This run uses the ASAP7 PDK with modified .lib files. The gates' delay, capacitance and power values were changed, so the results differ from those of the original ASAP7. The other PDK files (.lef, .gds, wire RC) are unchanged.

`src/rtl/loader_pkg.sv`:
```
// Shared types and constants for the program loader.
package loader_pkg;

   localparam int unsigned BYTE_WIDTH       = 8;
   localparam int unsigned BYTES_PER_WORD   = 4;
   localparam int unsigned BYTE_COUNT_WIDTH = $clog2(BYTES_PER_WORD);

   typedef enum logic [2:0] {
      StIdle,
      StLength,
      StData,
      StWrite,
      StCheck,
      StDone,
      StError
   } loader_state_e;

   // States in which the loader takes bytes from the stream.
   function automatic logic accepts_bytes(loader_state_e s);
      return (s == StLength) || (s == StData) || (s == StCheck);
   endfunction

   // States in which a load is in flight.
   function automatic logic is_busy(loader_state_e s);
      return !((s == StIdle) || (s == StDone) || (s == StError));
   endfunction

   // The processor stays in reset during a load and after a failed one.
   function automatic logic holds_processor(loader_state_e s);
      return is_busy(s) || (s == StError);
   endfunction

endpackage

```
`src/rtl/word_assembler.sv`:
```
// Collects stream bytes MSB first into one memory word.
module word_assembler
   import loader_pkg::*;
#(
   parameter int unsigned WORD_WIDTH = 32
) (
   input  logic                  clock,
   input  logic                  reset,
   input  logic                  clear,
   input  logic                  shift_enable,
   input  logic [BYTE_WIDTH-1:0] data_byte,
   output logic [WORD_WIDTH-1:0] word,
   output logic                  word_complete
);

   logic [BYTE_COUNT_WIDTH-1:0] count_q;

   // Flags the byte that fills the word, so the FSM can leave DATA on that same edge.
   assign word_complete = shift_enable && (count_q == BYTE_COUNT_WIDTH'(BYTES_PER_WORD - 1));

   // Shift register and byte counter; the counter wraps naturally after the last byte.
   always_ff @(posedge clock) begin
      if (reset || clear) begin
         word    <= '0;
         count_q <= '0;
      end else if (shift_enable) begin
         word    <= {word[WORD_WIDTH-BYTE_WIDTH-1:0], data_byte};
         count_q <= count_q + BYTE_COUNT_WIDTH'(1);
      end
   end

endmodule

```
`src/rtl/program_loader.sv`:
```
// Loads word images from a byte stream into a memory write port.
// Optional trailing XOR checksum enabled by defining PROGRAM_LOADER_CHECKSUM_EN.
module program_loader
   import loader_pkg::*;
#(
   parameter int unsigned ADDR_WIDTH = 6,
   parameter int unsigned WORD_WIDTH = 32
) (
   input  logic                  clock,
   input  logic                  reset,
   input  logic                  load_start,
   input  logic                  byte_valid,
   input  logic [BYTE_WIDTH-1:0] byte_data,
   output logic                  byte_ready,
   output logic                  mem_write_enable,
   output logic [ADDR_WIDTH-1:0] mem_write_address,
   output logic [WORD_WIDTH-1:0] mem_write_data,
   output logic                  processor_hold,
   output logic                  busy,
   output logic                  load_error,
   output logic [7:0]            words_written
);

`ifdef PROGRAM_LOADER_CHECKSUM_EN
   localparam loader_state_e FinalState = StCheck;
`else
   localparam loader_state_e FinalState = StDone;
`endif

   loader_state_e         state_q, state_d;
   logic [BYTE_WIDTH-1:0] length_q;
   logic                  accept;
   logic                  load_accept;
   logic                  word_complete;
   logic [8:0]            written_next;
   logic                  last_word;

   assign accept       = byte_valid && byte_ready;
   assign load_accept  = load_start && !is_busy(state_q);
   assign written_next = {1'b0, words_written} + 9'd1;
   assign last_word    = written_next >= {1'b0, length_q};

   word_assembler #(
      .WORD_WIDTH (WORD_WIDTH)
   ) u_word_assembler (
      .clock         (clock),
      .reset         (reset),
      .clear         (load_accept),
      .shift_enable  (accept && (state_q == StData)),
      .data_byte     (byte_data),
      .word          (mem_write_data),
      .word_complete (word_complete)
   );

`ifdef PROGRAM_LOADER_CHECKSUM_EN
   logic [BYTE_WIDTH-1:0] checksum_q;

   // Running XOR over the length byte and every data byte.
   always_ff @(posedge clock) begin
      if (reset || load_accept) begin
         checksum_q <= '0;
      end else if (accept && ((state_q == StLength) || (state_q == StData))) begin
         checksum_q <= checksum_q ^ byte_data;
      end
   end

   // Error flag mirrors the ERROR state, so load_start clears it on leaving.
   always_ff @(posedge clock) begin
      if (reset) begin
         load_error <= 1'b0;
      end else begin
         load_error <= (state_d == StError);
      end
   end
`else
   assign load_error = 1'b0;
`endif

   // Next-state decode.
   always_comb begin
      state_d = state_q;
      unique case (state_q)
         StIdle, StDone, StError: begin
            if (load_accept) state_d = StLength;
         end
         StLength: begin
            if (accept) state_d = (byte_data == '0) ? FinalState : StData;
         end
         StData: begin
            if (word_complete) state_d = StWrite;
         end
         StWrite: begin
            state_d = last_word ? FinalState : StData;
         end
`ifdef PROGRAM_LOADER_CHECKSUM_EN
         StCheck: begin
            if (accept) state_d = (byte_data == checksum_q) ? StDone : StError;
         end
`endif
         default: state_d = StIdle;
      endcase
   end

   // State register; status outputs are registered from the next state so they change with it.
   always_ff @(posedge clock) begin
      if (reset) begin
         state_q           <= StIdle;
         byte_ready        <= 1'b0;
         busy              <= 1'b0;
         processor_hold    <= 1'b0;
         mem_write_enable  <= 1'b0;
         mem_write_address <= '0;
         words_written     <= '0;
         length_q          <= '0;
      end else begin
         state_q          <= state_d;
         byte_ready       <= accepts_bytes(state_d);
         busy             <= is_busy(state_d);
         processor_hold   <= holds_processor(state_d);
         mem_write_enable <= (state_d == StWrite);
         if (load_accept) begin
            mem_write_address <= '0;
            words_written     <= '0;
         end else if (state_q == StWrite) begin
            // Address wraps modulo the memory size; later words overwrite earlier ones.
            mem_write_address <= mem_write_address + ADDR_WIDTH'(1);
            words_written     <= words_written + 8'd1;
         end
         if ((state_q == StLength) && accept) length_q <= byte_data;
      end
   end

endmodule

```
`config.mk`:
```
export PLATFORM = asap7
export DESIGN_NAME = program_loader
export DESIGN_NICKNAME = d
export VERILOG_FILES = /design/src/rtl/loader_pkg.sv /design/src/rtl/word_assembler.sv /design/src/rtl/program_loader.sv
export SDC_FILE = /design/constraint.sdc
export NUM_CORES = 1
export LEC_CHECK = 0
export BUFFER_PORTS_ARGS = -buffer_cell BUFx2_ASAP7_75t_R
export CAP_MARGIN = 20
export CORE_ASPECT_RATIO = 0.9
export CORE_MARGIN = 3
export CORE_UTILIZATION = 48
export CORNER = TC
export CTS_CLUSTER_SIZE = 14
export DETAILED_ROUTE_END_ITERATION = 16
export PLACE_DENSITY_LB_ADDON = 0.05
export SLEW_MARGIN = 20
export SYNTH_ARGS = -nofsm -noshare
export SYNTH_HDL_FRONTEND = slang
export SYNTH_SLANG_ARGS = --single-unit
export TC_NLDM_LIB_FILES = /design/modified/asap7sc7p5t_AO_RVT_TT_nldm_211120.lib /design/modified/asap7sc7p5t_INVBUF_RVT_TT_nldm_220122.lib /design/modified/asap7sc7p5t_OA_RVT_TT_nldm_211120.lib /design/modified/asap7sc7p5t_SIMPLE_RVT_TT_nldm_211120.lib /design/modified/asap7sc7p5t_SEQ_RVT_TT_nldm_220123.lib
export TNS_END_PERCENT = 1
```
`constraint.sdc`:
```
# times in ps, capacitances in fF
create_clock -name clock -period 287 [get_ports clock]
set_clock_uncertainty 15 [all_clocks]
set_input_delay 43.05 -clock clock [delete_from_list [all_inputs] [get_ports clock]]
set_output_delay 43.05 -clock clock [all_outputs]
set_load 5 [all_outputs]
```
`asap7_excerpts/config.mk`:
```
# From asap7/config.mk (excerpt)
# A value set with ?= is a default, which the design's own settings replace.
export DONT_USE_CELLS          = *x1p*_ASAP7* *xp*_ASAP7*
export DONT_USE_CELLS          += SDF* ICG*
export MIN_ROUTING_LAYER       ?= M2
export MIN_CLK_ROUTING_LAYER   ?= M4
export MAX_ROUTING_LAYER       ?= M7
```
`asap7_excerpts/tech.lef`:
```
# From asap7/lef/asap7_tech_1x_201209.lef (excerpt)
LAYER M2
  TYPE ROUTING ;
  DIRECTION HORIZONTAL ;
  WIDTH 0.018 ;
  PITCH 0.045 0.036 ;
END M2
LAYER M3
  TYPE ROUTING ;
  DIRECTION VERTICAL ;
  PITCH 0.036 ;
  WIDTH 0.018 ;
END M3
LAYER M4
  TYPE ROUTING ;
  DIRECTION HORIZONTAL ;
  PITCH 0.048 ;
  WIDTH 0.024 ;
END M4
LAYER M5
  TYPE ROUTING ;
  DIRECTION VERTICAL ;
  PITCH 0.048 ;
  WIDTH 0.024 ;
END M5
LAYER M6
  TYPE ROUTING ;
  DIRECTION HORIZONTAL ;
  PITCH 0.064 ;
  WIDTH 0.032 ;
END M6
LAYER M7
  TYPE ROUTING ;
  DIRECTION VERTICAL ;
  PITCH 0.064 ;
  WIDTH 0.032 ;
  TYPE ROUTING ;
  DIRECTION VERTICAL ;
END M7
# From asap7/lef/asap7sc7p5t_28_R_1x_220121a.lef (excerpt)
SITE asap7sc7p5t
  CLASS CORE ;
  SIZE 0.054 BY 0.270 ;
END asap7sc7p5t
```
`asap7_excerpts/setRC.tcl`:
```
# From asap7/setRC.tcl (excerpt)
# Resistance in kohm and capacitance in fF, per um of wire. Final timing uses extracted values instead.
set_layer_rc -layer M2 -resistance 4.62311E-02 -capacitance 1.84542E-01
set_layer_rc -layer M3 -resistance 3.63251E-02 -capacitance 1.53955E-01
set_layer_rc -layer M4 -resistance 2.03083E-02 -capacitance 1.89434E-01
set_layer_rc -layer M5 -resistance 1.93005E-02 -capacitance 1.71593E-01
set_layer_rc -layer M6 -resistance 1.18619E-02 -capacitance 1.76146E-01
set_layer_rc -layer M7 -resistance 1.25311E-02 -capacitance 1.47030E-01
set_wire_rc -signal -resistance 3.23151E-02 -capacitance 1.73323E-01
set_wire_rc -clock -resistance 5.13971E-02 -capacitance 1.44549E-01
```
`asap7_excerpts/modified/cells.lib`:
```
/* modified .lib: these are not the original PDK's values */
/* An excerpt, not the whole library; the values are the modified ones that the flow read. It holds,
   for a selection of cell families, the type with the most instances after synthesis of run 1. Some
   cells of the worst setup path after synthesis of run 1 are included. Some of that path's arcs
   have their delay table, with only the index points near the path's slews and loads. Of an arc's
   conditions, only those that set its delay on the path are kept. Further tables are examples, with
   their first few index points only. All files have the units and conditions of the first. Other
   cells, attributes and tables are omitted. */
/* /design/modified/asap7sc7p5t_AO_RVT_TT_nldm_211120.lib (modified) */
library (asap7sc7p5t_AO_RVT_TT_nldm_211120) {
  delay_model : table_lookup;
  capacitive_load_unit (1,ff);
  leakage_power_unit : "1pW";
  time_unit : "1ps";
  voltage_unit : "1V";
  nom_voltage : 0.7;
  lu_table_template (delay_template_7x7_x1) {
    variable_1 : input_net_transition;
    variable_2 : total_output_net_capacitance;
  }
  cell (AO211x2_ASAP7_75t_R) {
    area : 0.23328;
    pin (Y) {
      direction : output;
      function : "(A1 * A2) + (B) + (C)";
      timing () {
        related_pin : "A2";
        timing_sense : positive_unate;
        timing_type : combinational;
        cell_fall (delay_template_7x7_x1) {
          index_1 ("10, 20");
          index_2 ("2.88, 5.76");
          values ( \
            "20.6697, 24.7926", \
            "22.2414, 26.3683" \
          );
        }
      }
    }
    pin (A1) {
      direction : input;
      capacitance : 0.913699;
    }
    pin (A2) {
      direction : input;
      capacitance : 0.860914;
    }
    pin (B) {
      direction : input;
      capacitance : 0.828335;
    }
    pin (C) {
      direction : input;
      capacitance : 0.868468;
    }
  }
  cell (AO21x1_ASAP7_75t_R) {
    area : 0.08748;
    leakage_power () {
      value : 71.5865;
    }
    pin (Y) {
      direction : output;
      function : "(A1 * A2) + (B)";
    }
    pin (A1) {
      direction : input;
      capacitance : 0.561585;
    }
    pin (A2) {
      direction : input;
      capacitance : 0.57572;
    }
    pin (B) {
      direction : input;
      capacitance : 0.576444;
    }
  }
}
/* /design/modified/asap7sc7p5t_INVBUF_RVT_TT_nldm_220122.lib (modified) */
library (asap7sc7p5t_INVBUF_RVT_TT_nldm_211120) {
  lu_table_template (delay_template_7x7_x1) {
    variable_1 : input_net_transition;
    variable_2 : total_output_net_capacitance;
  }
  cell (BUFx2_ASAP7_75t_R) {
    area : 0.0729;
    leakage_power () {
      value : 75.0343;
    }
    pin (Y) {
      direction : output;
      function : "A";
    }
    pin (A) {
      direction : input;
      capacitance : 0.416738;
    }
  }
  cell (BUFx6f_ASAP7_75t_R) {
    area : 0.1458;
    pin (Y) {
      direction : output;
      function : "A";
      timing () {
        related_pin : "A";
        timing_sense : positive_unate;
        timing_type : combinational;
        cell_fall (delay_template_7x7_x1) {
          index_1 ("5, 10, 20, 40");
          index_2 ("2.88, 5.76");
          values ( \
            "9.19636, 10.5005", \
            "10.2578, 11.563", \
            "12.331, 13.6178", \
            "15.8187, 17.1693" \
          );
        }
      }
    }
    pin (A) {
      direction : input;
      capacitance : 0.938239;
    }
  }
  cell (INVx1_ASAP7_75t_R) {
    area : 0.04374;
    leakage_power () {
      value : 34.2764;
    }
    pin (Y) {
      direction : output;
      function : "!A";
      timing () {
        related_pin : "A";
        timing_sense : negative_unate;
        timing_type : combinational;
        cell_rise (delay_template_7x7_x1) {
          index_1 ("5, 10");
          index_2 ("0.72, 1.44, 2.88");
          values ( \
            "5.31851, 7.57776, 11.9931", \
            "6.69851, 8.94424, 13.3309" \
          );
        }
      }
    }
    pin (A) {
      direction : input;
      capacitance : 0.737714;
    }
  }
}
/* /design/modified/asap7sc7p5t_OA_RVT_TT_nldm_211120.lib (modified) */
library (asap7sc7p5t_OA_RVT_TT_nldm_211120) {
  lu_table_template (delay_template_7x7_x1) {
    variable_1 : input_net_transition;
    variable_2 : total_output_net_capacitance;
  }
  power_lut_template (power_template_7x7_x1) {
    variable_1 : input_transition_time;
    variable_2 : total_output_net_capacitance;
  }
  cell (OA211x2_ASAP7_75t_R) {
    area : 0.11664;
    leakage_power () {
      value : 117.25;
    }
    pin (Y) {
      direction : output;
      function : "(A1 * B * C) + (A2 * B * C)";
      internal_power () {
        related_pin : "C";
        when : "(!A1 * A2 * B)";
        rise_power (power_template_7x7_x1) {
          index_1 ("5, 10");
          index_2 ("1.44, 2.88");
          values ( \
            "0.158732, 0.163946", \
            "0.15707, 0.162401" \
          );
        }
      }
    }
    pin (A1) {
      direction : input;
      capacitance : 0.522258;
    }
    pin (A2) {
      direction : input;
      capacitance : 0.553092;
    }
    pin (B) {
      direction : input;
      capacitance : 0.421379;
    }
    pin (C) {
      direction : input;
      capacitance : 0.432766;
    }
  }
  cell (OA21x2_ASAP7_75t_R) {
    area : 0.10206;
    pin (Y) {
      direction : output;
      function : "(A1 * B) + (A2 * B)";
      timing () {
        related_pin : "A2";
        timing_sense : positive_unate;
        timing_type : combinational;
        cell_fall (delay_template_7x7_x1) {
          index_1 ("10, 20");
          index_2 ("1.44, 2.88, 5.76");
          values ( \
            "22.6015, 25.7196, 30.8729", \
            "25.4371, 28.5539, 33.7204" \
          );
        }
      }
    }
    pin (A1) {
      direction : input;
      capacitance : 0.593512;
    }
    pin (A2) {
      direction : input;
      capacitance : 0.625833;
    }
    pin (B) {
      direction : input;
      capacitance : 0.61274;
    }
  }
}
/* /design/modified/asap7sc7p5t_SIMPLE_RVT_TT_nldm_211120.lib (modified) */
library (asap7sc7p5t_SIMPLE_RVT_TT_nldm_211120) {
  lu_table_template (delay_template_7x7_x1) {
    variable_1 : input_net_transition;
    variable_2 : total_output_net_capacitance;
  }
  power_lut_template (power_template_7x7_x1) {
    variable_1 : input_transition_time;
    variable_2 : total_output_net_capacitance;
  }
  cell (AND3x1_ASAP7_75t_R) {
    area : 0.08748;
    leakage_power () {
      value : 62.4712;
    }
    pin (Y) {
      direction : output;
      function : "(A * B * C)";
      timing () {
        related_pin : "A";
        timing_sense : positive_unate;
        timing_type : combinational;
        cell_rise (delay_template_7x7_x1) {
          index_1 ("5, 10, 20");
          index_2 ("0.72, 1.44, 2.88");
          values ( \
            "19.9319, 23.3739, 29.2603", \
            "21.1111, 24.5961, 30.4149", \
            "23.7192, 27.1041, 32.9802" \
          );
        }
      }
    }
    pin (A) {
      direction : input;
      capacitance : 0.684116;
    }
    pin (B) {
      direction : input;
      capacitance : 0.641497;
    }
    pin (C) {
      direction : input;
      capacitance : 0.640656;
    }
  }
  cell (MAJx2_ASAP7_75t_R) {
    area : 0.13122;
    leakage_power () {
      value : 145.514;
    }
    pin (Y) {
      direction : output;
      function : "(A * B) + (A * C) + (B * C)";
      timing () {
        related_pin : "A";
        timing_sense : positive_unate;
        timing_type : combinational;
        cell_rise (delay_template_7x7_x1) {
          index_1 ("5, 10, 20");
          index_2 ("1.44, 2.88");
          values ( \
            "20.28, 23.8787", \
            "21.6605, 25.252", \
            "24.6877, 28.2651" \
          );
        }
      }
    }
    pin (A) {
      direction : input;
      capacitance : 0.460166;
    }
    pin (B) {
      direction : input;
      capacitance : 0.868337;
    }
    pin (C) {
      direction : input;
      capacitance : 0.738438;
    }
  }
  cell (NAND2x1_ASAP7_75t_R) {
    area : 0.08748;
    leakage_power () {
      value : 35.5818;
    }
    pin (Y) {
      direction : output;
      function : "(!A) + (!B)";
      timing () {
        related_pin : "A";
        timing_sense : negative_unate;
        timing_type : combinational;
        cell_rise (delay_template_7x7_x1) {
          index_1 ("5, 10, 20");
          index_2 ("0.72, 1.44");
          values ( \
            "7.26397, 9.33891", \
            "8.46475, 10.6078", \
            "11.0255, 13.1281" \
          );
        }
      }
    }
    pin (A) {
      direction : input;
      capacitance : 1.02979;
    }
    pin (B) {
      direction : input;
      capacitance : 1.02994;
    }
  }
  cell (NOR3x1_ASAP7_75t_R) {
    area : 0.16038;
    leakage_power () {
      value : 59.959;
    }
    pin (Y) {
      direction : output;
      function : "(!A * !B * !C)";
      timing () {
        related_pin : "B";
        timing_sense : negative_unate;
        timing_type : combinational;
        cell_rise (delay_template_7x7_x1) {
          index_1 ("10, 20");
          index_2 ("0.72, 1.44");
          values ( \
            "9.07834, 11.1413", \
            "10.7769, 13.0105" \
          );
        }
      }
    }
    pin (A) {
      direction : input;
      capacitance : 1.1711;
    }
    pin (B) {
      direction : input;
      capacitance : 1.13761;
    }
    pin (C) {
      direction : input;
      capacitance : 1.09933;
    }
  }
  cell (OR2x2_ASAP7_75t_R) {
    area : 0.08748;
    leakage_power () {
      value : 90.1116;
    }
    pin (Y) {
      direction : output;
      function : "(A) + (B)";
      internal_power () {
        related_pin : "B";
        rise_power (power_template_7x7_x1) {
          index_1 ("5, 10");
          index_2 ("1.44, 2.88, 5.76");
          values ( \
            "0.160944, 0.169151, 0.176807", \
            "0.157286, 0.165432, 0.173394" \
          );
        }
      }
    }
    pin (A) {
      direction : input;
      capacitance : 0.521919;
    }
    pin (B) {
      direction : input;
      capacitance : 0.536387;
    }
  }
  cell (OR5x1_ASAP7_75t_R) {
    area : 0.11664;
    pin (Y) {
      direction : output;
      function : "(A) + (B) + (C) + (D) + (E)";
      timing () {
        related_pin : "D";
        timing_sense : positive_unate;
        timing_type : combinational;
        cell_fall (delay_template_7x7_x1) {
          index_1 ("5, 10, 20");
          index_2 ("0.72, 1.44");
          values ( \
            "45.5846, 50.1957", \
            "46.7424, 51.377", \
            "48.8037, 53.4201" \
          );
        }
      }
    }
    pin (A) {
      direction : input;
      capacitance : 0.532161;
    }
    pin (B) {
      direction : input;
      capacitance : 0.483757;
    }
    pin (C) {
      direction : input;
      capacitance : 0.482046;
    }
    pin (D) {
      direction : input;
      capacitance : 0.482695;
    }
    pin (E) {
      direction : input;
      capacitance : 0.521122;
    }
  }
  cell (TIELOx1_ASAP7_75t_R) {
    area : 0.04374;
    leakage_power () {
      value : 0.844351;
    }
    pin (L) {
      direction : output;
      function : "0";
    }
  }
  cell (XNOR2x1_ASAP7_75t_R) {
    area : 0.17496;
    pin (Y) {
      direction : output;
      function : "(A * B) + (!A * !B)";
      timing () {
        related_pin : "B";
        timing_sense : positive_unate;
        timing_type : combinational;
        when : "A";
        cell_fall (delay_template_7x7_x1) {
          index_1 ("10, 20, 40, 80");
          index_2 ("0.72, 1.44");
          values ( \
            "18.6008, 20.9489", \
            "22.0151, 24.367", \
            "27.6409, 30.0361", \
            "35.4161, 37.8944" \
          );
        }
      }
    }
    pin (A) {
      direction : input;
      capacitance : 1.21565;
    }
    pin (B) {
      direction : input;
      capacitance : 1.21308;
    }
  }
  cell (XNOR2x2_ASAP7_75t_R) {
    area : 0.16038;
    leakage_power () {
      value : 165.576;
    }
    pin (Y) {
      direction : output;
      function : "(A * B) + (!A * !B)";
    }
    pin (A) {
      direction : input;
      capacitance : 0.778124;
    }
    pin (B) {
      direction : input;
      capacitance : 0.752278;
    }
  }
}
/* /design/modified/asap7sc7p5t_SEQ_RVT_TT_nldm_220123.lib (modified) */
library (asap7sc7p5t_SEQ_RVT_TT_nldm_220123) {
  lu_table_template (delay_template_7x7) {
    variable_1 : input_net_transition;
    variable_2 : total_output_net_capacitance;
  }
  power_lut_template (passive_power_template_7x1) {
    variable_1 : input_transition_time;
  }
  cell (DFFHQNx1_ASAP7_75t_R) {
    area : 0.2916;
    leakage_power () {
      value : 186.087;
    }
    pin (QN) {
      direction : output;
      function : "IQN";
      timing () {
        related_pin : "CLK";
        timing_sense : non_unate;
        timing_type : rising_edge;
        cell_fall (delay_template_7x7) {
          index_1 ("5, 10");
          index_2 ("0.72, 1.44");
          values ( \
            "27.6919, 30.8838", \
            "28.7525, 31.9436" \
          );
        }
      }
    }
    pin (CLK) {
      direction : input;
      capacitance : 0.526957;
      internal_power () {
        when : "(!D * !QN)";
        fall_power (passive_power_template_7x1) {
          index_1 ("5, 10");
          values ( \
            "0.533668, 0.530477" \
          );
        }
      }
    }
    pin (D) {
      direction : input;
      capacitance : 0.620292;
    }
    ff (IQN,IQNN) {
      clocked_on : "CLK";
      next_state : "!D";
    }
  }
}
```
Results with the modified .lib:
# After elaboration in Yosys (flattened, before gate mapping)
# Cells that the tools add are included.
# W data, S select, Z words.
[totals] reg_bits=63 in_bits=12 wordCells=52 output_inout_bits=51
[classes] reduce_logical=19 n_addsub=4 n_eq_ne=12 n_lt_le_gt_ge=1 muxes=6
[op_table] cell="$eq A3 B3 Y1 const B" count=5
[op_table] cell="$mux W3" count=5
[op_table] cell="$eq A3 B2 Y1 const B" count=4
[op_table] cell="$pmux W3 S4" count=1
[op_table] cell="$add A8 B1 Y9 const B" count=1
[op_table] cell="$ge A9 B8 Y1" count=1
[op_table] cell="$add A8 B1 Y8 const B" count=1
[op_table] cell="$logic_not A8 Y1" count=1
[op_table] cell="$logic_or A1 B1 Y1" count=8
[op_table] cell="$add A6 B1 Y6 const B" count=1
[op_table] cell="$eq A3 B1 Y1 const B" count=2
[op_table] cell="$logic_not A3 Y1" count=2
[op_table] cell="$logic_and A1 B1 Y1" count=5
[op_table] cell="$reduce_or A3 Y1" count=1
[op_table] cell="$add A2 B1 Y2 const B" count=1
[op_table] cell="$eq A2 B2 Y1 const B" count=1
[op_table] cell="$reduce_or A2 Y1" count=1
[op_table] cell="$logic_not A1 Y1" count=1

# Longest topological paths before layout
# Gate-level depths: netlist of run 1.
[logic_depth] ltp_word=11 depth_mapped=9 ltp_nobuf=7

# Cells and area by module
# From an unflattened synthesis of run 1, not the netlist that was laid out.
[unflattened] cells_unflattened=362 area_unflattened_um2=45.796
[by_module_without_submodules] module="program_loader" cells_per_inst=212 area_each_um2=25.763 instances=1 seq_area_each_um2=8.456
[by_module_without_submodules] module="word_assembler" cells_per_inst=150 area_each_um2=20.033 instances=1 seq_area_each_um2=9.914

# Worst setup path before layout of run 1
# Ideal clock, no wire load.
[synth_path] path_type="register to register" from="register words_written[3]" to="register busy" t_required_ps=259.7 n_path_buf=2 arrival_time_ps=255.0 setup_ps=12.3 path_slack_ps=4.7 path_stages_with_launch=10 synth_period_minus_slack_ps=282.3 path_cell_list="DFFHQNx1 -> BUFx6f -> OR5x1 -> BUFx3 -> OR3x2 -> XNOR2x1 -> OA21x2 -> OA211x2 -> AO211x2 -> NOR3x1"
[synth_via] elab_chain_len=8 word_cells_on_any_way=10 classes_between="add/sub (1); order compare (1); eq/ne (2); mux (2); reduce/logical (4)"
[synth_rtl] element="start: declaration" line="program_loader.sv:21" source="output logic [7:0] words_written"
[synth_rtl] element="start signal: assignment" line="program_loader.sv:127" source="words_written <= words_written + 8'd1;"
[synth_rtl] element="$add A8 B1 Y9 (*)" line="program_loader.sv:40" source="assign written_next = {1'b0, words_written} + 9'd1;"
[synth_rtl] element="$ge A9 B8 Y1 (*)" line="program_loader.sv:41" source="assign last_word = written_next >= {1'b0, length_q};"
[synth_rtl] element="$mux W3 (*)" line="program_loader.sv:93" source="state_d = last_word ? FinalState : StData;"
[synth_rtl] element="$pmux W3 S4 (*)" line="program_loader.sv:82" source="unique case (state_q)"
[synth_rtl] element="$eq A3 B3 Y1 / $logic_not A3 Y1 (equally long branches)" line="loader_pkg.sv:25" source="return !((s == StIdle) || (s == StDone) || (s == StError));"
[synth_rtl] element="$logic_or A1 B1 Y1" line="loader_pkg.sv:25"
[synth_rtl] element="$logic_or A1 B1 Y1 (*)" line="loader_pkg.sv:25"
[synth_rtl] element="$logic_not A1 Y1 (*)" line="loader_pkg.sv:25"
[synth_rtl] element="end signal: assignment" line="program_loader.sv:118" source="busy <= is_busy(state_d);"
[synth_rtl] element="end: declaration" line="program_loader.sv:19" source="output logic busy,"
# Every way passes the cells marked *; elsewhere a longest branch is shown, timed or not.
# A chain may end at the register's enable or synchronous reset.

# Final worst setup path of run 1
[layout_path] from="register words_written[4]" to="register state_q[2]"
[layout_via] elab_chain_len=4
[layout_rtl] element="$add A8 B1 Y9" line="program_loader.sv:40"
[layout_rtl] element="$ge A9 B8 Y1" line="program_loader.sv:41"
[layout_rtl] element="$mux W3" line="program_loader.sv:93"
[layout_rtl] element="$pmux W3 S4" line="program_loader.sv:82"
[layout_rtl] element="end signal: assignment" line="program_loader.sv:107" source="state_q <= StIdle;"
[layout_rtl] element="end signal: assignment" line="program_loader.sv:116" source="state_q <= state_d;"
[layout_rtl] element="end: declaration" line="program_loader.sv:30" source="loader_state_e state_q, state_d;"
# Every way passes these cells.

# The excerpt's cells in the synthesized netlist of run 1
[synth_cells_by_type] cell="DFFHQNx1" count=63 total_area_um2=18.371
[synth_cells_by_type] cell="INVx1" count=60 total_area_um2=2.624
[synth_cells_by_type] cell="OA211x2" count=42 total_area_um2=4.899
[synth_cells_by_type] cell="OR2x2" count=36 total_area_um2=3.149
[synth_cells_by_type] cell="BUFx2" count=22 total_area_um2=1.604
[synth_cells_by_type] cell="NAND2x1" count=19 total_area_um2=1.662
[synth_cells_by_type] cell="AND3x1" count=17 total_area_um2=1.487
[synth_cells_by_type] cell="AO21x1" count=12 total_area_um2=1.050
[synth_cells_by_type] cell="XNOR2x2" count=7 total_area_um2=1.123
[synth_cells_by_type] cell="NOR3x1" count=3 total_area_um2=0.481
[synth_cells_by_type] cell="OR5x1" count=3 total_area_um2=0.350
[synth_cells_by_type] cell="OA21x2" count=2 total_area_um2=0.204
[synth_cells_by_type] cell="AO211x2" count=1 total_area_um2=0.233
[synth_cells_by_type] cell="XNOR2x1" count=1 total_area_um2=0.175
[synth_cells_by_type] cell="BUFx6f" count=1 total_area_um2=0.146
[synth_cells_by_type] cell="MAJx2" count=1 total_area_um2=0.131
[synth_cells_by_type] cell="TIELOx1" count=1 total_area_um2=0.044
[synth_cells_by_type] cell="other types (19)" count=50 total_area_um2=5.468
[synth_cells_by_type] cell="total" count=341 total_area_um2=43.201

# Slew, load and delay along the worst setup path after synthesis of run 1
# Ideal clock, no wire load.
[synth_path_start] path_type="register to register" launch_clock_arrival_ps=0.0
[synth_path_arcs] cell="DFFHQNx1" arc="CLK -> QN" edge_in_out="rise -> fall" input_slew_ps=0.0 fanout=1 load_fF=0.94 arc_delay_ps=27.6 out_arrival_ps=27.6
[synth_path_arcs] cell="BUFx6f" arc="A -> Y" edge_in_out="fall -> fall" input_slew_ps=12.6 fanout=7 load_fF=5.55 arc_delay_ps=12.0 out_arrival_ps=39.6
[synth_path_arcs] cell="OR5x1" arc="D -> Y" edge_in_out="fall -> fall" input_slew_ps=6.4 fanout=1 load_fF=0.49 arc_delay_ps=44.4 out_arrival_ps=84.0
[synth_path_arcs] cell="BUFx3" arc="A -> Y" edge_in_out="fall -> fall" input_slew_ps=14.7 fanout=6 load_fF=4.78 arc_delay_ps=14.4 out_arrival_ps=98.4
[synth_path_arcs] cell="OR3x2" arc="C -> Y" edge_in_out="fall -> fall" input_slew_ps=8.9 fanout=5 load_fF=3.46 arc_delay_ps=42.2 out_arrival_ps=140.6
[synth_path_arcs] cell="XNOR2x1" arc="B -> Y" edge_in_out="fall -> fall" input_slew_ps=21.9 fanout=1 load_fF=0.63 arc_delay_ps=22.3 out_arrival_ps=162.9
[synth_path_arcs] cell="OA21x2" arc="A2 -> Y" edge_in_out="fall -> fall" input_slew_ps=13.9 fanout=3 load_fF=2.31 arc_delay_ps=25.6 out_arrival_ps=188.5
[synth_path_arcs] cell="OA211x2" arc="B -> Y" edge_in_out="fall -> fall" input_slew_ps=12.8 fanout=2 load_fF=1.83 arc_delay_ps=35.0 out_arrival_ps=223.5
[synth_path_arcs] cell="AO211x2" arc="A2 -> Y" edge_in_out="fall -> fall" input_slew_ps=15.2 fanout=3 load_fF=3.45 arc_delay_ps=22.3 out_arrival_ps=245.8
[synth_path_arcs] cell="NOR3x1" arc="B -> Y" edge_in_out="fall -> rise" input_slew_ps=12.5 fanout=1 load_fF=0.62 arc_delay_ps=9.2 out_arrival_ps=255.0
[synth_path_end] arrival_time_ps=255.0 t_required_ps=259.7 path_slack_ps=4.7

Results with the modified .lib:
==> impl_metrics.csv, run 1 <==
group,metric,value,unit
synth,seq_area_frac_synth,0.425,
die,fp.dieW,16,um
global_routing,grt_use_total,0.0460,
synth,synth_comb_area_leader,"simple AND/OR/NAND/NOR gates",
synth,yosysTopAreaCellShare,0.425,
power,ir_drop,2.76,mV
clocking,cts_tree,"built",
global_routing,top_usage_layer,"M2",
placed_design,place.gp.congestion,0.538,
global_routing,use_m3,0.0862,
finish,layout-drive-gt1-share,0.484,
sta,hold_viol,0,
synth,synth_area_leaders,"DFFHQNx1, OA211x2, OR2x2, INVx1, NAND2x1",
global_routing,grt_pass1_vias,2776,
synth,ys_seq_elements,63,
finish,final_core_util,0.582,
sta,timing.fmax,3600,MHz
clocking,cts_root_buffer,"BUFx2",
synth,synthArstFlopShare,0,
setup_path,max_stage_delay,53,ps
synth,synth_top_cell_by_area,"DFFHQNx1",
setup_path,r2r_cells,7,
synth,synth-main-ff-cell,"DFFHQNx1",
setup_path,worstSetupStartpointType,"register",
finish,final_nets,414,
global_routing,use_m2,0.0944,
route,ant_nets,0,
clocking,ctsResizeCount,0,
job,drv_cap,0,
setup_path,r2r_end,"state_q[2]",
global_routing,overflow,0,
sta,tightestPinTransition,69.0,ps
synth,synth-compound-area-share,0.199,
global_routing,grt_use_m4,0.0294,
hold_path,min_from,"reset",
route,drt_iter0_markers,66,
finish,area_delta_synth_final,15.7,%
die,core_area,85.8,um^2
placed_design,io_buffers,61,
die,rows,32,
sta,setup_viol,0,
synth,syn-mean-instance-area,0.127,um^2
synth,yosysWarnings,1,
setup_path,cp_data_required_time,303,ps
synth,netlist_area,43.2,um^2
die,die_y,15,um
clocking,clockBufferDepth,2,
power,p_total,0.458,mW
sta,period_needed,278,ps
setup_path,r2r_start,"words_written[4]",
setup_path,crit_type,"register to register",
power,p_leak,35.2,nW
placed_design,dp_hpwl,711,um
route,post_drt_wl_per_cell,1.95,um
synth,synth_cell_type_count,36,
setup_path,crit_fanout,5,
synth,synth_fa_ha_area_frac,0.00304,
clocking,clk_pin_slew_worst_paths,22,ps
clocking,htreeDepth,3,
power,power.density,9170,mW/mm^2
global_routing,grt_pass1_wl,1440,um
route,drtPass1Iterations,4,
sta,tns,0,ps
synth,syn_nets,353,
setup_path,crit_path_end_kind,"register",
sta,maxSlewViolCount,0,
setup_path,crit_end,"state_q[2]",
synth,syn_inst,341,
global_routing,grt_max_degree,37,
die,start_util,0.503,
hold_path,worstHoldPathType,"primary input to register",
status,status,"completed",
sta,rsz0062_at_grt,"no",
clocking,numCtsBuffers,9,
clocking,cts.sinks,63,
placed_design,dpl_cell_area,48.8,um^2
route,vias,2993,
route,drc_errors,0,
setup_path,r2r_setup_slack,9,ps
clocking,post-cts-setup-buffer-count,0,
clocking,postCtsHoldBufs,0,
die,ios,63,
synth,synth-xor-area-share,0.0375,
setup_path,cp.arrival,294,ps
route,vias_per_cell,6.38,
finish,num_antenna_cells,0,
route,wl,916,um
finish,final_area,50.0,um^2
setup_path,slowest_stage,"OR5x1",
synth,synth-simple-area-share,0.226,
die,die-area,240,um^2
setup_path,cp_cell_sequence,"OR5x1, OR3x2, XNOR2x1, OA21x2, OA211x2, AO211x2, AND2x4",
setup_path,cp-startpoint,"words_written[4]",
sta,period_share,0.968,
sta,relSlewSlack,0.784,
clocking,clk_latency,34,ps
[synth_stat cells (all sizes together) (2+ instances only)]
cell type	count
DFFHQN	63
INV	60
OA211	42
OR2	36
BUF	26
NAND2	19
AND3	17
AO21	12
AND2	11
OR3	11
XNOR2	8
OAI21	6
AOI21	3
NOR2	3
NOR3	3
OR5	3
AO221	2
AO32	2
OA21	2
XOR2	2
[flip-flops by register name, indices dropped and copies added, names as in the netlist]
register,count
busy,1
byte_ready,1
length_q,8
mem_write_address,6
mem_write_enable,1
processor_hold,1
state_q,3
u_word_assembler.count_q,2
u_word_assembler.word,32
words_written,8
[cells by family (layout without fill, tap and decap cells)]
logic type | Yosys count | count (layout)
DFF | 63 | 63
adders and majority gates | 1 | 1
AOI/OAI and AO/OA | 74 | 74
xor gates and xnor gates | 10 | 10
buffers and inverters | 86 | 150
and+or+nand+nor | 106 | 106
other | 1 | 1
[where the power goes]
| part | switching (mW) | leakage, nW | internal, mW |
|---|---|---|---|
| Clock | 0.0975 | 0.695 | 0.0442 |
| Sequential | 0.00409 | 11.2 | 0.251 |
| Combinational | 0.0377 | 23.3 | 0.0242 |
[cell usage in the layout (no fill, tap or decap), types with 2 or more instances in the layout]
cell type	n
NAND2x1	19
DFFHQNx1	63
AND2x2	10
NOR3x1	3
BUFx3	14
OR3x1	10
AO21x1	12
OR2x2	36
INVx1	60
AOI21x1	3
OR5x1	3
XNOR2x2	7
AND3x1	17
AO221x1	2
OAI21x1	6
AO32x1	2
OA211x2	42
NOR2x1	3
BUFx2	70
INVx2	2
OA21x2	2
XOR2x2	2
[per-layer routing]
metal | up-vias | wire, um
M2 | 1568 | 367
M3 | 151 | 411
M4 | 40 | 101
M1 | 1234 | -
M7 | - | 0
M5 | 0 | 36
M6 | 0 | 0
[layout make-up]
| class | instances | area (um^2) |
|---|---|---|
| inverters | 60 | 2.62 |
| tie cells | 1 | 0.0437 |
| multi-input cells | 191 | 20.1 |
| well taps | 64 | 1.87 |
| fillers | 504 | 35.9 |
| clock inverters | 4 | 0.277 |
| flip-flops and latches | 63 | 18.4 |
| repair buffers | 76 | 5.82 |
| clock buffers | 10 | 0.860 |
[how the worst min path moves through the flow]
stage                                  end  slack, ps  cells after the start
2_1_floorplan  u_word_assembler.count_q[1]         28                      2
3_5_place_dp   u_word_assembler.count_q[1]         30                      2
4_1_cts                         state_q[0]          3                      2
5_1_grt                         state_q[0]          3                      2
3_3_place_gp   u_word_assembler.count_q[1]         29                      2
6_report                        state_q[0]          5                      2
[worst max-delay path: cells and delay by family, from the launching register on]
kind	cells	cell delay, ps
xor+xnor	1	24
flops	1	34
compound gates	3	85
simple gates	3	117
[through the flow]
stage / cells / setup slack [ps] / hold slack, ps
after floorplan: 341 / 4.74 / 27.8
after global placement: 455 / 13.5 / 28.9
after detailed placement: 455 / 12.4 / 30.0
after CTS: 469 / 10.6 / 3.25
after global routing: 469 / 3.11 / 2.88
final: 469 / 9.26 / 4.76
(Power assumes the default switching activity.)
==> run 2, diff against run 1 <==
CORE_UTILIZATION = 51   (was 48)
Results with the modified .lib:
==> run 2 against run 1 <==
Critical path depth stayed put. Final area decreased by 0.12%. Final cell count is the same. Total power down 0.51%. Non-clock buffer count increased by 1. Sequential share of layout area about the same. Worst setup slack worse by 0.22 ps. Combinational power about the same. Flip-flop and latch count unchanged. Via count decreased by 0.77%. Sequential power barely moved. Maximum frequency hardly changed.
==> impl_metrics.csv, run 2 (synthesis gave the netlist of run 1 again) <==
group,metric,value,unit
clocking,ctsResizeCount,0,
sta,tns,0,ps
route,drc_errors,0,
sta,timing.fmax,3600,MHz
placed_design,place.gp.congestion,0.553,
global_routing,grt_pass1_vias,2640,
clocking,numCtsBuffers,9,
die,die-area,231,um^2
power,p_leak,35.2,nW
setup_path,crit_fanout,5,
status,status,"completed",
finish,mostFrequentLayoutCell,"BUFx2",
clocking,cts.sinks,63,
die,fp.dieW,15.7,um
route,drt_iter0_markers,61,
clocking,clk_pin_slew_worst_paths,22,ps
finish,area_delta_synth_final,15.6,%
route,vias_per_cell,6.33,
finish,top_regs,"u_word_assembler.word (32), length_q (8), words_written (8)",
job,drv_cap,0,
finish,final_nets,415,
die,ios,63,
die,die_y,14.7,um
global_routing,grt_pass1_wl,1370,um
clocking,clk_latency,34,ps
setup_path,max_stage_delay,53,ps
power,p_comb_frac,0.136,
hold_path,worstHoldPathType,"primary input to register",
finish,final_cells,469,
finish,largest-register,"u_word_assembler.word",
sta,hold_viol,0,
clocking,clockBufferDepth,2,
finish,layout-drive-gt1-share,0.486,
setup_path,worstSetupStartpointType,"register",
setup_path,crit_path_end_kind,"register",
power,p_int,0.309,mW
sta,period_needed,278,ps
clocking,cts_tree,"built",
setup_path,crit_type,"register to register",
global_routing,grt_max_degree,37,
power,power.density,9140,mW/mm^2
setup_path,cp_cell_sequence,"OR5x1, OR3x2, XNOR2x1, OA21x2, OA211x2, AO211x2, AND2x4",
sta,maxSlewViolCount,0,
power,clkPwrFrac,0.306,
finish,mostFrequentLayoutCells,"BUFx2, DFFHQNx1, INVx1",
global_routing,grt_use_total,0.0467,
die,rows,31,
clocking,postCtsHoldBufs,0,
power,swShare,0.323,
placed_design,dp_hpwl,686,um
power,ir_drop,2.61,mV
clocking,cts_root_buffer,"BUFx2",
finish,num_antenna_cells,0,
setup_path,cp.arrival,293,ps
route,post_drt_wl_per_cell,1.90,um
sta,period_share,0.969,
clocking,post-cts-setup-buffer-count,0,
power,switchingPower,0.147,mW
route,ant_nets,0,
route,wl,893,um
sta,rsz0062_at_grt,"no",
route,drtPass1Iterations,2,
sta,setup_viol,0,
placed_design,dp_cells,454,
power,seqPwrFrac,0.557,
clocking,htreeDepth,3,
route,vias,2970,
global_routing,overflow,0,
die,core_area,80.9,um^2
sta,tightestPinTransition,69.6,ps
placed_design,io_buffers,61,
finish,largest_register_ffs,32,
setup_path,cp_data_required_time,302,ps
die,start_util,0.534,
setup_path,slowest_stage,"OR5x1",
sta,relSlewSlack,0.782,
run 2: cell count changes in the layout (fill, tap and decap cells not counted), sizes merged:
cell  delta
INV      +2
run 2: final cells by class:
cell class | count | area (um^2)
sequential | 63 | 18.4
multi-input combinational | 191 | 20.1
tap | 62 | 1.81
timing repair buffer | 77 | 5.85
clock inverter | 6 | 0.452
inverter | 60 | 2.62
clock buffer | 9 | 0.656
fill | 459 | 31.0
tie | 1 | 0.0437
run 2: metrics by stage:
stage / util / hold WS [ps] / setup WS, ps / area [um^2] / total power [mW]
after global routing: 0.617 / 1.65 / 3.01 / 49.9 / 0.470
after detailed placement: 0.603 / 29.1 / 12.3 / 48.8 / 0.326
after floorplan: - / 27.8 / 4.74 / 43.2 / 0.313
after global placement: 0.603 / 28.8 / 14.4 / 48.8 / 0.326
after CTS: 0.617 / 3.37 / 10.4 / 49.9 / 0.459
final: 0.617 / 4.58 / 9.04 / 49.9 / 0.456
run 2: worst max-delay path, delay by kind of cell, from the launching register on:
family	cells	cell delay (ps)
simple gates	3	117
compound gates	3	85
xor+xnor	1	23
flops	1	34
run 2: worst paths after layout:
kind              cells past startpoint                           to                   startpoint  slack [ps]
setup / recovery                      7                   state_q[2]             words_written[4]           9
setup reg to reg                      7                   state_q[2]             words_written[4]           9
hold / removal                        2                   state_q[0]                        reset           5
hold reg to reg                       2  u_word_assembler.count_q[1]  u_word_assembler.count_q[1]          29
run 2: power by group through the flow:
| stage | sequential [mW] | clock, mW | combinational (mW) |
|---|---|---|---|
| after floorplan | 0.264 | 0 | 0.0496 |
| after global placement | 0.264 | 0 | 0.0618 |
| after detailed placement | 0.264 | 0 | 0.0622 |
| after CTS | 0.254 | 0.142 | 0.0625 |
| after global routing | 0.254 | 0.151 | 0.0656 |
| final | 0.254 | 0.140 | 0.0622 |
run 2: layer usage:
layer  wire (um)  track usage  part of all wire  vias up
M1             -            -                 -     1237
M2           339       0.0965              0.38     1514
M3           375       0.0812              0.42      178
M4           127       0.0351              0.14       41
M5            50       0.0171             0.056        0
M6             0            0                 0        0
M7             0            0                 0        -
==> run 3, diff against run 2 <==
PLACE_DENSITY_LB_ADDON = 0.3   (was 0.05)
REMOVE_ABC_BUFFERS = 1   (was not set)
Results with the modified .lib:
==> run 3 against run 2 <==
Flip-flop and latch count unchanged. Register-to-register slack better by 2 ps. Global-route usage down 0.20 points. First-iteration DRC count down 28%. Sequential power about the same. Total power up 3.5%.
==> impl_metrics.csv, run 3 (synthesis gave the netlist of run 1 again) <==
group,metric,value,unit
status,status,"completed",
finish,num_antenna_cells,0,
clocking,numCtsBuffers,9,
placed_design,dpl_cell_area,48.6,um^2
clocking,cts.sinks,63,
finish,multi_input_area,20.1,um^2
setup_path,crit_path_end_kind,"register",
sta,tns,0,ps
sta,whs,4.85,ps
placed_design,dp_cells,452,
clocking,cts_root_buffer,"BUFx2",
route,wl,851,um
die,die-area,231,um^2
route,post_drt_wl_per_cell,1.82,um
die,die_y,14.7,um
finish,final_area,50.0,um^2
finish,final_cells,468,
setup_path,crit_fanout,5,
placed_design,place_ws,14.0,ps
setup_path,slowest_stage,"OR5x1",
finish,final_nets,413,
clocking,clockBufferDepth,2,
setup_path,cp_data_required_time,303,ps
clocking,ctsResizeCount,0,
placed_design,place.gp.congestion,0.518,
global_routing,grt_use_total,0.0447,
sta,period_needed,276,ps
job,drv_cap,0,
route,drc_errors,0,
clocking,clk_latency,34,ps
global_routing,overflow,0,
finish,area_delta_synth_final,15.8,%
die,ios,63,
setup_path,crit_type,"register to register",
route,drtPass1Iterations,3,
setup_path,cp_cell_sequence,"OR5x1, OR3x2, XNOR2x1, OA21x2, OA211x2, AO211x2, AND2x4",
hold_path,worstHoldPathType,"primary input to register",
sta,setup_viol,0,
route,vias_per_cell,6.34,
clocking,htreeDepth,3,
route,drt_iter0_markers,44,
die,core_area,80.9,um^2
finish,mostFrequentLayoutCells,"BUFx2, DFFHQNx1, INVx1",
clocking,post-cts-setup-buffer-count,0,
finish,layout-drive-gt1-share,0.485,
finish,top_regs,"u_word_assembler.word (32), length_q (8), words_written (8)",
clocking,postCtsHoldBufs,0,
global_routing,grt_pass1_wl,1330,um
sta,timing.fmax,3630,MHz
route,vias,2967,
power,p_leak,35.2,nW
die,start_util,0.534,
placed_design,io_buffers,61,
clocking,cts_tree,"built",
die,rows,31,
clocking,clk_pin_slew_worst_paths,22,ps
setup_path,cp.arrival,291,ps
power,power.density,9440,mW/mm^2
sta,rsz0062_at_grt,"no",
global_routing,grt_max_degree,37,
finish,largest-register,"u_word_assembler.word",
finish,largest_register_ffs,32,
sta,relSlewSlack,0.789,
finish,mostFrequentLayoutCell,"BUFx2",
global_routing,grt_pass1_vias,2673,
power,ir_drop,2.76,mV
placed_design,dp_hpwl,664,um
setup_path,worstSetupStartpointType,"register",
sta,fin_ws,11.2,ps
sta,tightestPinTransition,67.4,ps
route,ant_nets,0,
sta,maxSlewViolCount,0,
setup_path,max_stage_delay,52,ps
finish,regArea,18.4,um^2
finish,fillerInstances,445,
die,fp.dieW,15.7,um
sta,period_share,0.961,
sta,hold_viol,0,
## run 3: changes by cell type in the layout (fill, tap and decap cells not counted)
cell,delta
INVx5,+1
INVx2,-2
BUFx5,+1
INVx4,-3
BUFx3,-2
INVx3,+3
BUFx10,+1
## run 3: stage by stage
stage | power [mW] | utilization
6_report | 0.472 | 0.618
5_1_grt | 0.485 | 0.618
4_1_cts | 0.474 | 0.618
3_5_place_dp | 0.324 | 0.601
3_3_place_gp | 0.324 | 0.601
2_1_floorplan | 0.310 | -
## run 3: cell type report
cell class,count,area share
flip-flops and latches,63,0.367
tie cells,1,0.000875
clock inverters,5,0.00787
repair buffers,75,0.113
well taps,62,0.0362
inverters,60,0.0525
multi-input cells,191,0.402
clock buffers,11,0.0195
## run 3: final timing paths
path	slack, ps	depth (start not counted)	from	endpoint
max reg2reg	11	7	words_written[4]	state_q[2]
max	11	7	words_written[4]	state_q[2]
min	5	2	reset	state_q[0]
min reg2reg	29	2	u_word_assembler.count_q[1]	u_word_assembler.count_q[1]
## run 3: power breakdown
group          total [mW]  internal, mW  switching (mW)
clock network       0.158        0.0531           0.105
logic              0.0592        0.0231          0.0360
registers           0.255         0.250         0.00469
## run 3: critical path, delay by kind of cell, from the launching register on
kind             cells  cell delay, ps
AO/OA/AOI/OAI        3              84
AND/OR/NAND/NOR      3             115
flip-flops           1              34
XOR/XNOR             1              23
## run 3: per-layer routing
layer / wire length, um / vias to the layer above / global-route usage
M6: 0 / 0 / 0
M3: 368 / 152 / 0.0783
M2: 320 / 1526 / 0.0928
M5: 61 / 2 / 0.0213
M1: - / 1235 / -
M4: 100 / 52 / 0.0276
M7: 0 / - / 0
